<file path="src/rtl/regfile_writeback.sv">
// Write-side front end of the integer register file.
// Retiring ALU and load results are buffered in a small FIFO and drained one
// entry per cycle onto the register file write port. Pending entries are
// searched combinationally so decode can forward rs1/rs2 values that have not
// yet reached the (registered-read) register file.
module regfile_writeback #(
  parameter int unsigned DEPTH = 4,
  parameter int unsigned XLEN  = 32
) (
  input  logic            clk,
  input  logic            rst,
  // ALU producer
  input  logic            alu_valid,
  output logic            alu_ready,
  input  logic [4:0]      alu_rd,
  input  logic [XLEN-1:0] alu_data,
  // Load/store producer
  input  logic            lsu_valid,
  output logic            lsu_ready,
  input  logic [4:0]      lsu_rd,
  input  logic [XLEN-1:0] lsu_data,
  // Register file write port
  output logic            readWrite,
  output logic [4:0]      addr_write,
  output logic [XLEN-1:0] write_data,
  // Forwarding lookups
  input  logic [4:0]      addr_rs1,
  output logic            fwd1_hit,
  output logic [XLEN-1:0] fwd1_data,
  input  logic [4:0]      addr_rs2,
  output logic            fwd2_hit,
  output logic [XLEN-1:0] fwd2_data,
  output logic            idle
);

  localparam int unsigned PtrW = (DEPTH > 1) ? $clog2(DEPTH) : 1;
  localparam int unsigned CntW = PtrW + 1;

  // FIFO storage
  logic [4:0]       r_ent_rd   [DEPTH];
  logic [XLEN-1:0]  r_ent_data [DEPTH];
  logic [DEPTH-1:0] r_ent_valid;
  logic [PtrW-1:0]  r_wr_ptr;
  logic [PtrW-1:0]  r_rd_ptr;
  logic [CntW-1:0]  r_count;

  logic             w_full;
  logic             w_empty;
  logic             w_lsu_fire;
  logic             w_alu_fire;
  logic [4:0]       w_enq_rd;
  logic [XLEN-1:0]  w_enq_data;
  logic             w_push;
  logic             w_pop;
  logic [PtrW-1:0]  w_idx;

  assign w_full  = (r_count == CntW'(DEPTH));
  assign w_empty = (r_count == '0);

  // Handshake: readiness comes from the registered count only; loads win.
  always_comb begin
    lsu_ready  = !rst && !w_full;
    alu_ready  = !rst && !w_full && !lsu_valid;
    w_lsu_fire = lsu_valid && lsu_ready;
    w_alu_fire = alu_valid && alu_ready;
    w_enq_rd   = w_lsu_fire ? lsu_rd   : alu_rd;
    w_enq_data = w_lsu_fire ? lsu_data : alu_data;
    // x0 writes complete the handshake but never occupy a slot
    w_push     = (w_lsu_fire || w_alu_fire) && (w_enq_rd != 5'd0);
    // The register file always accepts, so the head retires every non-empty cycle
    w_pop      = !rst && !w_empty;
  end

  // Write port driven purely from FIFO state.
  always_comb begin
    readWrite  = 1'b0;
    addr_write = '0;
    write_data = '0;
    if (w_pop) begin
      readWrite  = 1'b1;
      addr_write = r_ent_rd[r_rd_ptr];
      write_data = r_ent_data[r_rd_ptr];
    end
  end

  assign idle = w_empty;

  // Forwarding search: walk oldest to youngest so the youngest match wins.
  always_comb begin
    fwd1_hit  = 1'b0;
    fwd1_data = '0;
    fwd2_hit  = 1'b0;
    fwd2_data = '0;
    w_idx     = r_rd_ptr;
    for (int i = 0; i < DEPTH; i++) begin
      w_idx = r_rd_ptr + PtrW'(i);
      if (!rst && r_ent_valid[w_idx]) begin
        if (addr_rs1 != 5'd0 && r_ent_rd[w_idx] == addr_rs1) begin
          fwd1_hit  = 1'b1;
          fwd1_data = r_ent_data[w_idx];
        end
        if (addr_rs2 != 5'd0 && r_ent_rd[w_idx] == addr_rs2) begin
          fwd2_hit  = 1'b1;
          fwd2_data = r_ent_data[w_idx];
        end
      end
    end
  end

  // Control state: pointers, occupancy and per-entry valid bits.
  always_ff @(posedge clk or posedge rst) begin
    if (rst) begin
      r_wr_ptr    <= '0;
      r_rd_ptr    <= '0;
      r_count     <= '0;
      r_ent_valid <= '0;
    end else begin
      if (w_pop) begin
        r_rd_ptr              <= r_rd_ptr + 1'b1;
        r_ent_valid[r_rd_ptr] <= 1'b0;
      end
      // Push and pop never target the same slot: pop needs count>0 and push
      // needs count<DEPTH, so wr_ptr != rd_ptr whenever both happen.
      if (w_push) begin
        r_wr_ptr              <= r_wr_ptr + 1'b1;
        r_ent_valid[r_wr_ptr] <= 1'b1;
      end
      unique case ({w_push, w_pop})
        2'b10:   r_count <= r_count + 1'b1;
        2'b01:   r_count <= r_count - 1'b1;
        default: r_count <= r_count;
      endcase
    end
  end

  // Payload storage; contents are meaningless unless the valid bit is set.
  always_ff @(posedge clk) begin
    if (w_push) begin
      r_ent_rd[r_wr_ptr]   <= w_enq_rd;
      r_ent_data[r_wr_ptr] <= w_enq_data;
    end
  end

  a_no_overflow: assert property (@(posedge clk) disable iff (rst) !(w_push && w_full))
    else $error("regfile_writeback: enqueue into full FIFO");

  a_no_underflow: assert property (@(posedge clk) disable iff (rst) !(w_pop && w_empty))
    else $error("regfile_writeback: dequeue from empty FIFO");

endmodule

</file>
<file path="config.mk">
export PLATFORM = asap7
export DESIGN_NAME = regfile_writeback
export DESIGN_NICKNAME = d
export VERILOG_FILES = /design/src/rtl/regfile_writeback.sv
export SDC_FILE = /design/constraint.sdc
export NUM_CORES = 1
export LEC_CHECK = 0
export ABC_AREA = 1
export ABC_CLOCK_PERIOD_IN_PS = 580
export BUFFER_PORTS_ARGS = -buffer_cell BUFx2_ASAP7_75t_R
export CELL_PAD_IN_SITES_DETAIL_PLACEMENT = 0
export CELL_PAD_IN_SITES_GLOBAL_PLACEMENT = 1
export CORE_UTILIZATION = 47
export CORNER = TC
export DETAILED_ROUTE_END_ITERATION = 8
export PLACE_DENSITY_LB_ADDON = 0.05
export SYNTH_ARGS = -nofsm -noshare
export SYNTH_HDL_FRONTEND = slang
export SYNTH_SLANG_ARGS = --single-unit
</file>
<file path="constraint.sdc">
# times in ps, capacitances in fF
create_clock -name clk -period 580 [get_ports clk]
set_input_delay 29 -clock clk [delete_from_list [all_inputs] [get_ports clk]]
set_output_delay 29 -clock clk [all_outputs]
set_load 5 [all_outputs]
</file>
==> reports/metrics.cfg, run 1 <==
[power_and_ir_drop]
power.density_nw_per_um2=16100
leakagePower_uw=0.230
ir_worst_vdd_mv=7.02

[sta]
fin_crit_sh_pct=98.6
fmax_mhz=1750
clock-skew-final_ps=5.90
maxSlewHeadroom_pct=21.1
drv_slew=0
worstMarginPinSlew_ps=253
min_period_ps=572
setup_tns_ps=0
finalSetupViolCount=0
finalHoldViolations=0

[worst_setup_path]
crit_path_start_kind=flop
cp_max_fo=40
crit_buf_inv=4
crit_path_end_kind=output port
path_class=flop to output port
arrival_ps=543
required_ps=551
path_common_cell=OAI21x1
cpLargestDelayFamily=simple AND/OR/NAND/NOR gates
cp_slowest_stage_delay_ps=58
crit_chain=BUFx6f -> BUFx4f -> AND2x2 -> AOI21x1 -> OAI21x1 -> NOR3x1 -> NAND3x1 -> NOR2x1 -> BUFx10 -> NOR2x2 -> OAI21x1 -> NAND2x1 -> BUFx2
cp_slowest_cell=DFFASRHQNx1

[layout]
final_nets=2435
syn_to_final_growth_pct=9.63
fin_cells=2528
diodes=0
utilization_pct=52.1
final_cell_area_um2=270
drive_above_1_share_pct=22.8

[yosys]
yosys.area.top_type_share_pct=17.5
ys_warn_count=1
ys_top_cells_by_count=349 x NOR2x1, 325 x OAI21x1, 290 x NAND2x1, 232 x AO21x1, 172 x BUFx2
synthArstFlopShare_pct=6.92
yosysUniqueCellTypes=24
netlist_instances=2202
ys_top_cells_by_area=DFFHQNx1 18%, OAI21x1 15%, NOR2x1 12%
synth_ff_type=DFFHQNx1
synth_seq_cells=159
syn_area_um2=246
yosysSeqAreaShare_pct=19.2
avgSynthCellArea_um2=0.112
yosysMostFrequentCell=NOR2x1
yosysTopAreaCell=DFFHQNx1

[flow_run]
maxCapViolCount=0

[floorplan]
start_util_pct=47.5
die-height_um=24.9
io_pins=195
die_area_um2=619
core_um2=518
fp.dieW_um=24.9
num_rows=84

[detailed_routing]
drt-pass1-iter-count=4
vias=19600
drc_errors=0
drt-total-wl_um=6500
routedWlPerCell_um=2.57
ant_nets=0
via_per_inst=7.75
drt_first_iter_violations=276

[cts]
root_buffer=BUFx8
clk_latency_ps=82
cts_buffers=17
clk_pin_slew_ps=15
cts.sinks=159
tritoncts=built
htreeDepth=4
cts_buffer_depth=2

[placement]
gp_congestion=0.586
dpl.hpwl_um=4700
dp_cells=2450
port_buffers=194
placedInstanceArea_um2=258

[grt]
grt_first_pass_wirelength_um=9790
grt_max_degree=90
grt_use_total_pct=12.6
overflow=0
grt_pass1_vias=17600

[hold_path]
holdCritPathClass=input pin to flop

[outcome]
status=completed

==> stage by stage <==
step	hold slack [ps]	worst slack (ps)	total power (µW)
floorplan	22.9	132	3540
global placement	52.8	70.8	3890
detailed placement	53.9	69.5	3920
CTS	0.659	2.74	4310
global route	1.03	-0.154	4500
finish	3.68	8.30	4330
==> layout by cell type, fill, tap and decap left out, types with 2 or more instances in the layout <==
master         n
AND2x2       110
AND3x1         8
AO21x1       232
AOI21x1       87
BUFx10         5
BUFx16f       17
BUFx2        230
BUFx3         58
BUFx4          2
BUFx4f         4
BUFx6f         7
DFFASRHQNx1   11
DFFHQNx1     148
INVx1         78
INVx2          3
INVx3          4
INVx5          3
NAND2x1      289
NAND3x1       21
NOR2x1       340
NOR2x2        10
NOR3x1       134
OA21x2        48
OAI21x1      325
OR2x2          4
OR3x1        139
TIEHIx1       11
XNOR2x2        2
XOR2x2        24
==> final timing paths <==
check | to | start | cells past startpoint | slack (ps)
min | r_ent_data[0][30] | alu_data[30] | 4 | 4
max reg2reg | r_ent_data[1][3] | r_count[1] | 10 | 53
max in group asynchronous | r_count[2] | rst | 4 | 539
min in group asynchronous | r_ent_valid[1] | rst | 4 | 7
max | fwd1_data[20] | r_rd_ptr[0] | 13 | 8
min reg2reg | r_ent_data[3][1] | r_ent_data[3][1] | 1 | 54
==> routing by layer <==
metal  vias to the layer above  global-route usage, %  wire length, µm
M4                         153                   2.30              513
M6                           0                      0                0
M2                       10800                   29.1             2540
M7                           -                      0                0
M5                           0                   2.58              172
M3                        1024                   26.8             3270
M1                        7621                      -                -
==> timing repair <==
| action | in CTS | in global routing |
|---|---|---|
| hold buffers | 37 | 0 |
| pin swaps | 0 | 4 |
| setup buffers | 1 | 7 |
| cloned | 2 | 0 |
| endpoints found under the setup margin | 64 | 61 |
| hold endpoints to repair | 142 | 0 |
| gates resized for setup | 7 | 13 |
==> cells by family after synthesis <==
| kind of cell | count (synthesis) | synth area share, % |
|---|---|---|
| xor+xnor | 26 | 1.70 |
| compound gates | 692 | 29.8 |
| simple gates | 1056 | 42.2 |
| buf+inv | 268 | 7.10 |
| other cells | 1 | 0.0178 |
| flops | 159 | 19.2 |
==> area by class of cell <==
| cell class | instances | area (µm²) |
|---|---|---|
| clock buffers | 23 | 6.14 |
| clock inverters | 9 | 1.28 |
| fillers | 2900 | 248 |
| inverters | 82 | 3.72 |
| multi-input cells | 1774 | 182 |
| flip-flops and latches | 159 | 47.3 |
| well taps | 168 | 4.90 |
| tie cells | 11 | 0.481 |
| repair buffers | 301 | 24.0 |
| repair inverters | 1 | 0.0583 |
==> state kept, by name, summed over array words and instances, names as in the netlist <==
signal	flops
r_count	3
r_ent_rd	20
r_ent_valid	4
r_wr_ptr	2
r_ent_data	128
r_rd_ptr	2
==> worst min-delay path, cell delays in order <==
cell	delay (ps)
BUFx2	16
OAI21x1	25
NAND2x1	11
OA21x2	16
==> where the power goes <==
group / switching, µW / internal (µW) / total, µW
Sequential: 164 / 637 / 801
Combinational: 1980 / 1160 / 3140
Clock: 155 / 229 / 384
Power figures use the tool's default switching activity.
==> inputs of run 2 (changes only) <==
Settings changed: ABC_AREA 1 to unset, CELL_PAD_IN_SITES_DETAIL_PLACEMENT 0 to unset, CELL_PAD_IN_SITES_GLOBAL_PLACEMENT 1 to unset, CORE_UTILIZATION 47 to 60.
==> reports/metrics.cfg, run 2 <==
[outcome]
violations=slew limit
status=complete, but fails checks  ; was completed

[worst_setup_path]
path_class=flop to output port  ; unchanged
cp-endpoint=fwd1_data[0]  ; was fwd1_data[20]
startpoint=r_rd_ptr[0]  ; unchanged
r2r-start=r_count[0]  ; was r_count[1]
arrival_ps=548  ; was 543 ps
r2r-end=r_ent_data[0][21]  ; was r_ent_data[1][3]
required_ps=551  ; about the same
crit_path_end_kind=output port  ; unchanged
cp_max_fo=56  ; was 40
crit_path_start_kind=flop  ; unchanged
ff2ff_setup_slack_ps=150  ; was 53 ps
reg2regPathDepth=9  ; was 10

[layout]
final_nets=1972  ; was 2435
mostFrequentLayoutCell=NAND2x1  ; was NOR2x1
drive_above_1_share_pct=51.8  ; was 22.8%
top_register=r_ent_data  ; unchanged
top_regs=r_ent_data (128), r_ent_rd (20), r_ent_valid (4)  ; unchanged
diodes=0  ; unchanged
largest_register_ffs=128  ; unchanged
regArea_um2=47.3  ; unchanged
multi_input_area_um2=136  ; was 182 µm²
nFillCells=1908  ; was 2900
syn_to_final_growth_pct=9.02  ; was 9.63%
layout_common_cells=301 x NAND2x1, 286 x OA21x2, 233 x BUFx2  ; was 340 x NOR2x1, 325 x OAI21x1, 289 x NAND2x1

[yosys]
netlist_instances=1753  ; was 2202
ys_top_cells_by_count=301 x NAND2x1, 286 x OA21x2, 181 x AO21x1, 156 x OA211x2, 148 x DFFHQNx1  ; was 349 x NOR2x1, 325 x OAI21x1, 290 x NAND2x1, 232 x AO21x1, 172 x BUFx2
yosys.area.top_type_share_pct=21.4  ; was 17.5%
synth_ff_type=DFFHQNx1  ; unchanged
ys_warn_count=1  ; unchanged
yosysUniqueCellTypes=37  ; was 24
avgSynthCellArea_um2=0.115  ; was 0.112 µm²
yosysSeqAreaShare_pct=23.5  ; was 19.2%
yosysTopAreaCell=DFFHQNx1  ; unchanged
yosysMostFrequentCell=NAND2x1  ; was NOR2x1
synth_seq_cells=159  ; unchanged
ys_top_cells_by_area=DFFHQNx1 21%, OA21x2 14%, NAND2x1 13%  ; was DFFHQNx1 18%, OAI21x1 15%, NOR2x1 12%
synthArstFlopShare_pct=6.92  ; unchanged
syn_area_um2=202  ; was 246 µm²

[sta]
fin_crit_sh_pct=99.5  ; was 98.6%
setup_tns_ps=0  ; unchanged
drv_slew=11  ; was 0
finalHoldViolations=0  ; unchanged
clock-skew-final_ps=7.19  ; was 5.90 ps
fmax_mhz=1730  ; was 1750 MHz
worstMarginPinSlew_ps=322  ; was 253 ps
min_period_ps=577  ; was 572 ps
rsz0062_at_grt=yes
maxSlewHeadroom_pct=-0.745  ; was 21.1%
finalSetupViolCount=0  ; unchanged

[flow_run]
maxCapViolCount=0  ; unchanged

[grt]
grt_use_total_pct=14.2  ; was 12.6%
grt_max_degree=137  ; was 90
grt_first_pass_wirelength_um=7610  ; was 9790 µm
grt_pass1_vias=15100  ; was 17600
overflow=0  ; unchanged

[floorplan]
die_area_um2=413  ; was 619 µm²
num_rows=67  ; was 84
io_pins=195  ; unchanged
fp.dieW_um=20.3  ; was 24.9 µm
core_um2=330  ; was 518 µm²
die-height_um=20.3  ; was 24.9 µm
start_util_pct=61.1  ; was 47.5%

[placement]
gp_congestion=0.614  ; was 0.586
dpl.hpwl_um=3310  ; was 4700 µm
port_buffers=194  ; unchanged

[detailed_routing]
vias=17000  ; was 19600
routedWlPerCell_um=2.45  ; was 2.57 µm
drt-total-wl_um=4990  ; was 6500 µm
ant_nets=0  ; unchanged
via_per_inst=8.37  ; was 7.75
drt-pass1-iter-count=4  ; unchanged
drt_first_iter_violations=475  ; was 276
drc_errors=0  ; unchanged

[power_and_ir_drop]
power.density_nw_per_um2=15500  ; was 16100 nW/µm²
pwr-share-seq_pct=22.9  ; was 18.5%
p_sw_share_pct=43.2  ; was 53.2%
p_clk_share_pct=8.7  ; was 8.9%
ir_worst_vdd_mv=7.89  ; was 7.02 mV
leakagePower_uw=0.198  ; was 0.230 µW
pwr-share-comb_pct=68.5  ; was 72.6%
switching_power_uw=1470  ; was 2300 µW
p_int_uw=1930  ; was 2030 µW
power_uw=3400  ; was 4330 µW

[cts]
clk_pin_slew_ps=18  ; was 15 ps
root_buffer=BUFx4  ; was BUFx8
cts.sinks=159  ; unchanged
htreeDepth=4  ; unchanged
clk_latency_ps=89  ; was 82 ps
tritoncts=built  ; unchanged
cts_buffer_depth=2  ; unchanged
cts_buffers=17  ; unchanged

[hold_path]
hp-start=alu_data[8]  ; was alu_data[30]
holdCritPathClass=input pin to flop  ; unchanged

[run 2: critical path, cell delays in order, from the launching register on]
cell and delay (ps):
DFFASRHQNx1 65, BUFx12 42, NAND2x1 17, OA211x2 43, OR3x1 32, AO22x2 30
OR4x1 46, OA211x2 65, AO221x1 42, AO22x1 30, BUFx2 30
[run 2: logic make-up after synthesis]
kind of cell | synth area share (%)
buffers and inverters | 9.35
other | 0.0217
flip-flops | 23.5
XOR/XNOR | 3.42
AO/OA/AOI/OAI | 42.7
AND/OR/NAND/NOR | 21.0
[run 2: area by class of cell]
cell class,instances,share of cell area [%]
flip-flops and latches,159,21.5
tie cells,11,0.219
repair buffers,266,9.48
inverters,123,2.49
clock buffers,19,1.70
clock inverters,13,1.03
multi-input cells,1306,61.8
well taps,134,1.78
[run 2: worst min-delay path by stage]
stage                            end  slack, ps  cells past startpoint
floorplan                 r_count[0]         43                      2
global placement      r_ent_valid[2]         62                      1
detailed placement    r_ent_valid[0]         62                      1
CTS                 r_ent_data[1][2]        0.7                      3
global route        r_ent_data[3][8]        0.8                      3
finish              r_ent_data[3][8]          3                      3
[run 2: repair_timing]
item / CTS / global route
hold endpoints to repair: 148 / 5
resized for setup: 5 / 4
hold buffers: 37 / 2
pin swaps: 0 / 2
endpoints found under the setup margin: 65 / 65
setup buffers: 0 / 3
cloned: 2 / 0
[run 2: through the flow]
| stage | cell area [µm²] | utilization [%] | hold slack, ps | worst slack [ps] | instances |
|---|---|---|---|---|---|
| 2_1_floorplan | 202 | - | 42.7 | 159 | 1763 |
| 3_3_place_gp | 210 | 63.6 | 61.8 | 78.0 | 1955 |
| 3_5_place_dp | 210 | 63.6 | 61.7 | 71.5 | 1955 |
| 4_1_cts | 219 | 66.4 | 0.686 | 0.282 | 2026 |
| 5_1_grt | 220 | 66.6 | 0.797 | -4.49 | 2031 |
| 6_report | 220 | 66.6 | 3.10 | 2.92 | 2031 |
[run 2: power groups by stage]
| stage | sequential, µW | combinational, µW | clock (µW) |
|---|---|---|---|
| floorplan | 772 | 2060 | 0 |
| global route | 790 | 2410 | 307 |
| finish | 778 | 2330 | 296 |
| global placement | 791 | 2260 | 0 |
| detailed placement | 791 | 2280 | 0 |
| CTS | 780 | 2300 | 296 |
[run 2: metal layers]
layer  track usage, %  wire length [µm]
M7                  0                 0
M4               4.17               669
M6                  0                 6
M3               29.3              2420
M5               2.79               126
M2               32.8              1760
==> inputs of run 3 (changes only) <==
Settings changed: PLACE_DENSITY set to 0.83, PLACE_DENSITY_LB_ADDON 0.05 to unset.
==> reports/metrics.cfg, run 3 (synthesis results as in run 2) <==
[sta]
finalSetupViolCount=0  ; unchanged
finalHoldViolations=0  ; unchanged
clock-skew-final_ps=6.20  ; was 7.19 ps
worstMarginPinSlew_ps=227  ; was 322 ps
maxSlewHeadroom_pct=28.9  ; was -0.745%
fmax_mhz=1740  ; was 1730 MHz
holdWs_ps=1.75  ; was 3.10 ps
setup_ws_ps=6.65  ; was 2.92 ps
setup_tns_ps=0  ; unchanged
min_period_ps=573  ; was 577 ps
fin_crit_sh_pct=98.9  ; was 99.5%
drv_slew=0  ; was 11

[detailed_routing]
drc_errors=0  ; unchanged
drt-pass1-iter-count=4  ; unchanged
drt-total-wl_um=5080  ; was 4990 µm
ant_nets=0  ; unchanged
via_per_inst=8.43  ; was 8.37
vias=17200  ; was 17000
drt_first_iter_violations=523  ; was 475
routedWlPerCell_um=2.49  ; was 2.45 µm

[floorplan]
core_um2=330  ; unchanged
io_pins=195  ; unchanged
fp.dieW_um=20.3  ; unchanged
num_rows=67  ; unchanged
start_util_pct=61.1  ; unchanged
die-height_um=20.3  ; unchanged
die_area_um2=413  ; unchanged

[layout]
top_regs=r_ent_data (128), r_ent_rd (20), r_ent_valid (4)  ; unchanged
utilization_pct=66.9  ; was 66.6%
diodes=0  ; unchanged
layout_common_cells=301 x NAND2x1, 286 x OA21x2, 234 x BUFx2  ; was 301 x NAND2x1, 286 x OA21x2, 233 x BUFx2
final_cell_area_um2=221  ; was 220 µm²
largest_register_ffs=128  ; unchanged
syn_to_final_growth_pct=9.52  ; was 9.02%
final_nets=1981  ; was 1972
mostFrequentLayoutCell=NAND2x1  ; unchanged
nFillCells=1787  ; was 1908
drive_above_1_share_pct=52.0  ; was 51.8%
top_register=r_ent_data  ; unchanged

[worst_setup_path]
required_ps=551  ; about the same
r2r-end=r_ent_data[2][15]  ; was r_ent_data[0][21]
ff2ff_setup_slack_ps=151  ; was 150 ps
path_class=flop to output port  ; unchanged
crit_path_end_kind=output port  ; unchanged
reg2regPathDepth=8  ; was 9
r2r-start=r_count[0]  ; unchanged
arrival_ps=544  ; was 548 ps
crit_path_start_kind=flop  ; unchanged
cp_max_fo=25  ; was 56
startpoint=r_rd_ptr[1]  ; was r_rd_ptr[0]

[cts]
cts_buffers=17  ; unchanged
htreeDepth=4  ; unchanged
root_buffer=BUFx4  ; unchanged
tritoncts=built  ; unchanged
clk_latency_ps=85  ; was 89 ps
clk_pin_slew_ps=16  ; was 18 ps
cts.sinks=159  ; unchanged
cts_buffer_depth=2  ; unchanged

[grt]
m3_usage_pct=29.0  ; was 29.3%
grt_use_total_pct=14.0  ; was 14.2%
grt_util_m2_pct=32.5  ; was 32.8%
overflow=0  ; unchanged
grt_first_pass_wirelength_um=7550  ; was 7610 µm
top_usage_layer=M2  ; unchanged
grt_pass1_vias=15100  ; about the same
grt_max_degree=134  ; was 137
use_m4_pct=3.63  ; was 4.17%

[power_and_ir_drop]
power.density_nw_per_um2=15700  ; was 15500 nW/µm²
ir_worst_vdd_mv=5.16  ; was 7.89 mV
leakagePower_uw=0.200  ; was 0.198 µW

[placement]
placedInstanceArea_um2=210  ; about the same
port_buffers=194  ; unchanged
dpl.hpwl_um=3180  ; was 3310 µm
gp_congestion=0.563  ; was 0.614
dp_slack_ps=70.2  ; was 71.5 ps

[flow_run]
maxCapViolCount=0  ; unchanged

[hold_path]
holdPathStages=3  ; unchanged
holdCritPathClass=input pin to flop  ; unchanged
holdPathEnd=r_ent_rd[1][0]  ; was r_ent_data[3][8]
hp-start=alu_rd[0]  ; was alu_data[8]

[outcome]
status=completed  ; was complete, but fails checks

## run 3: cell types whose count changed in the layout (fill, tap and decap cells not counted), moves of 2 or more
| cell | change |
|---|---|
| INVx5 | +2 |
| OA211x2 | +4 |
| INVx3 | -2 |
| BUFx24 | +3 |
| INVx8 | -2 |
| CKINVDCx5p33 | -3 |
| INVx4 | -2 |
| BUFx10 | +2 |
| BUFx6f | -5 |
| BUFx4f | +8 |
| BUFx3 | +5 |
| INVx6 | -2 |
## run 3: metal layers
layer | part of all wire, % | routed length, µm
M7 | 0 | 0
M6 | 0 | 0
M5 | 3.0 | 152
M4 | 14 | 718
M3 | 49 | 2460
M2 | 34 | 1740
## run 3: final cells by class
cell class	instances	area (µm²)	share of cell area, %
Multi-Input combinational cell	1311	136	61.8
Sequential cell	159	47.3	21.4
Timing Repair Buffer	270	21.1	9.57
Clock buffer	28	5.74	2.60
Inverter	123	5.47	2.48
Tap cell	134	3.91	1.77
Tie cell	11	0.481	0.218
Clock inverter	3	0.321	0.145
## run 3: how the worst max path moves through the flow
stage | to
global route | fwd2_data[0]
global placement | fwd1_data[4]
detailed placement | fwd1_data[0]
finish | fwd2_data[13]
CTS | fwd2_data[0]
floorplan | fwd2_data[10]
## run 3: power breakdown
group	leakage [µW]	switching, µW	internal [µW]
clock	0.00899	129	208
combinational	0.156	1170	1170
sequential	0.0355	167	612
total	0.200	1460	1990
## run 3: worst max-delay path: stages (launching register included)
cell         delay [ps]
DFFASRHQNx1          75
BUFx4f               41
OA211x2              51
OR2x2                27
XOR2x2               28
OR4x1                40
NOR2x1               40
BUFx4f               43
AO221x1              40
AO22x2               23
BUFx2                28
## run 3: what timing repair did
action | in CTS | in global routing
hold buffers | 33 | 4
hold endpoints to repair | 132 | 9
endpoints found under the setup margin | 65 | 57
setup buffers | 2 | 5
pin swaps | 1 | 8
gates cloned | 3 | 5
gates resized for setup | 7 | 14
## run 3: metrics by stage
| step | power (µW) | cells |
|---|---|---|
| 6_report | 3460 | 2039 |
| 5_1_grt | 3560 | 2039 |
| 4_1_cts | 3410 | 2025 |
| 3_5_place_dp | 3060 | 1956 |
| 3_3_place_gp | 3030 | 1956 |
| 2_1_floorplan | 2840 | 1763 |
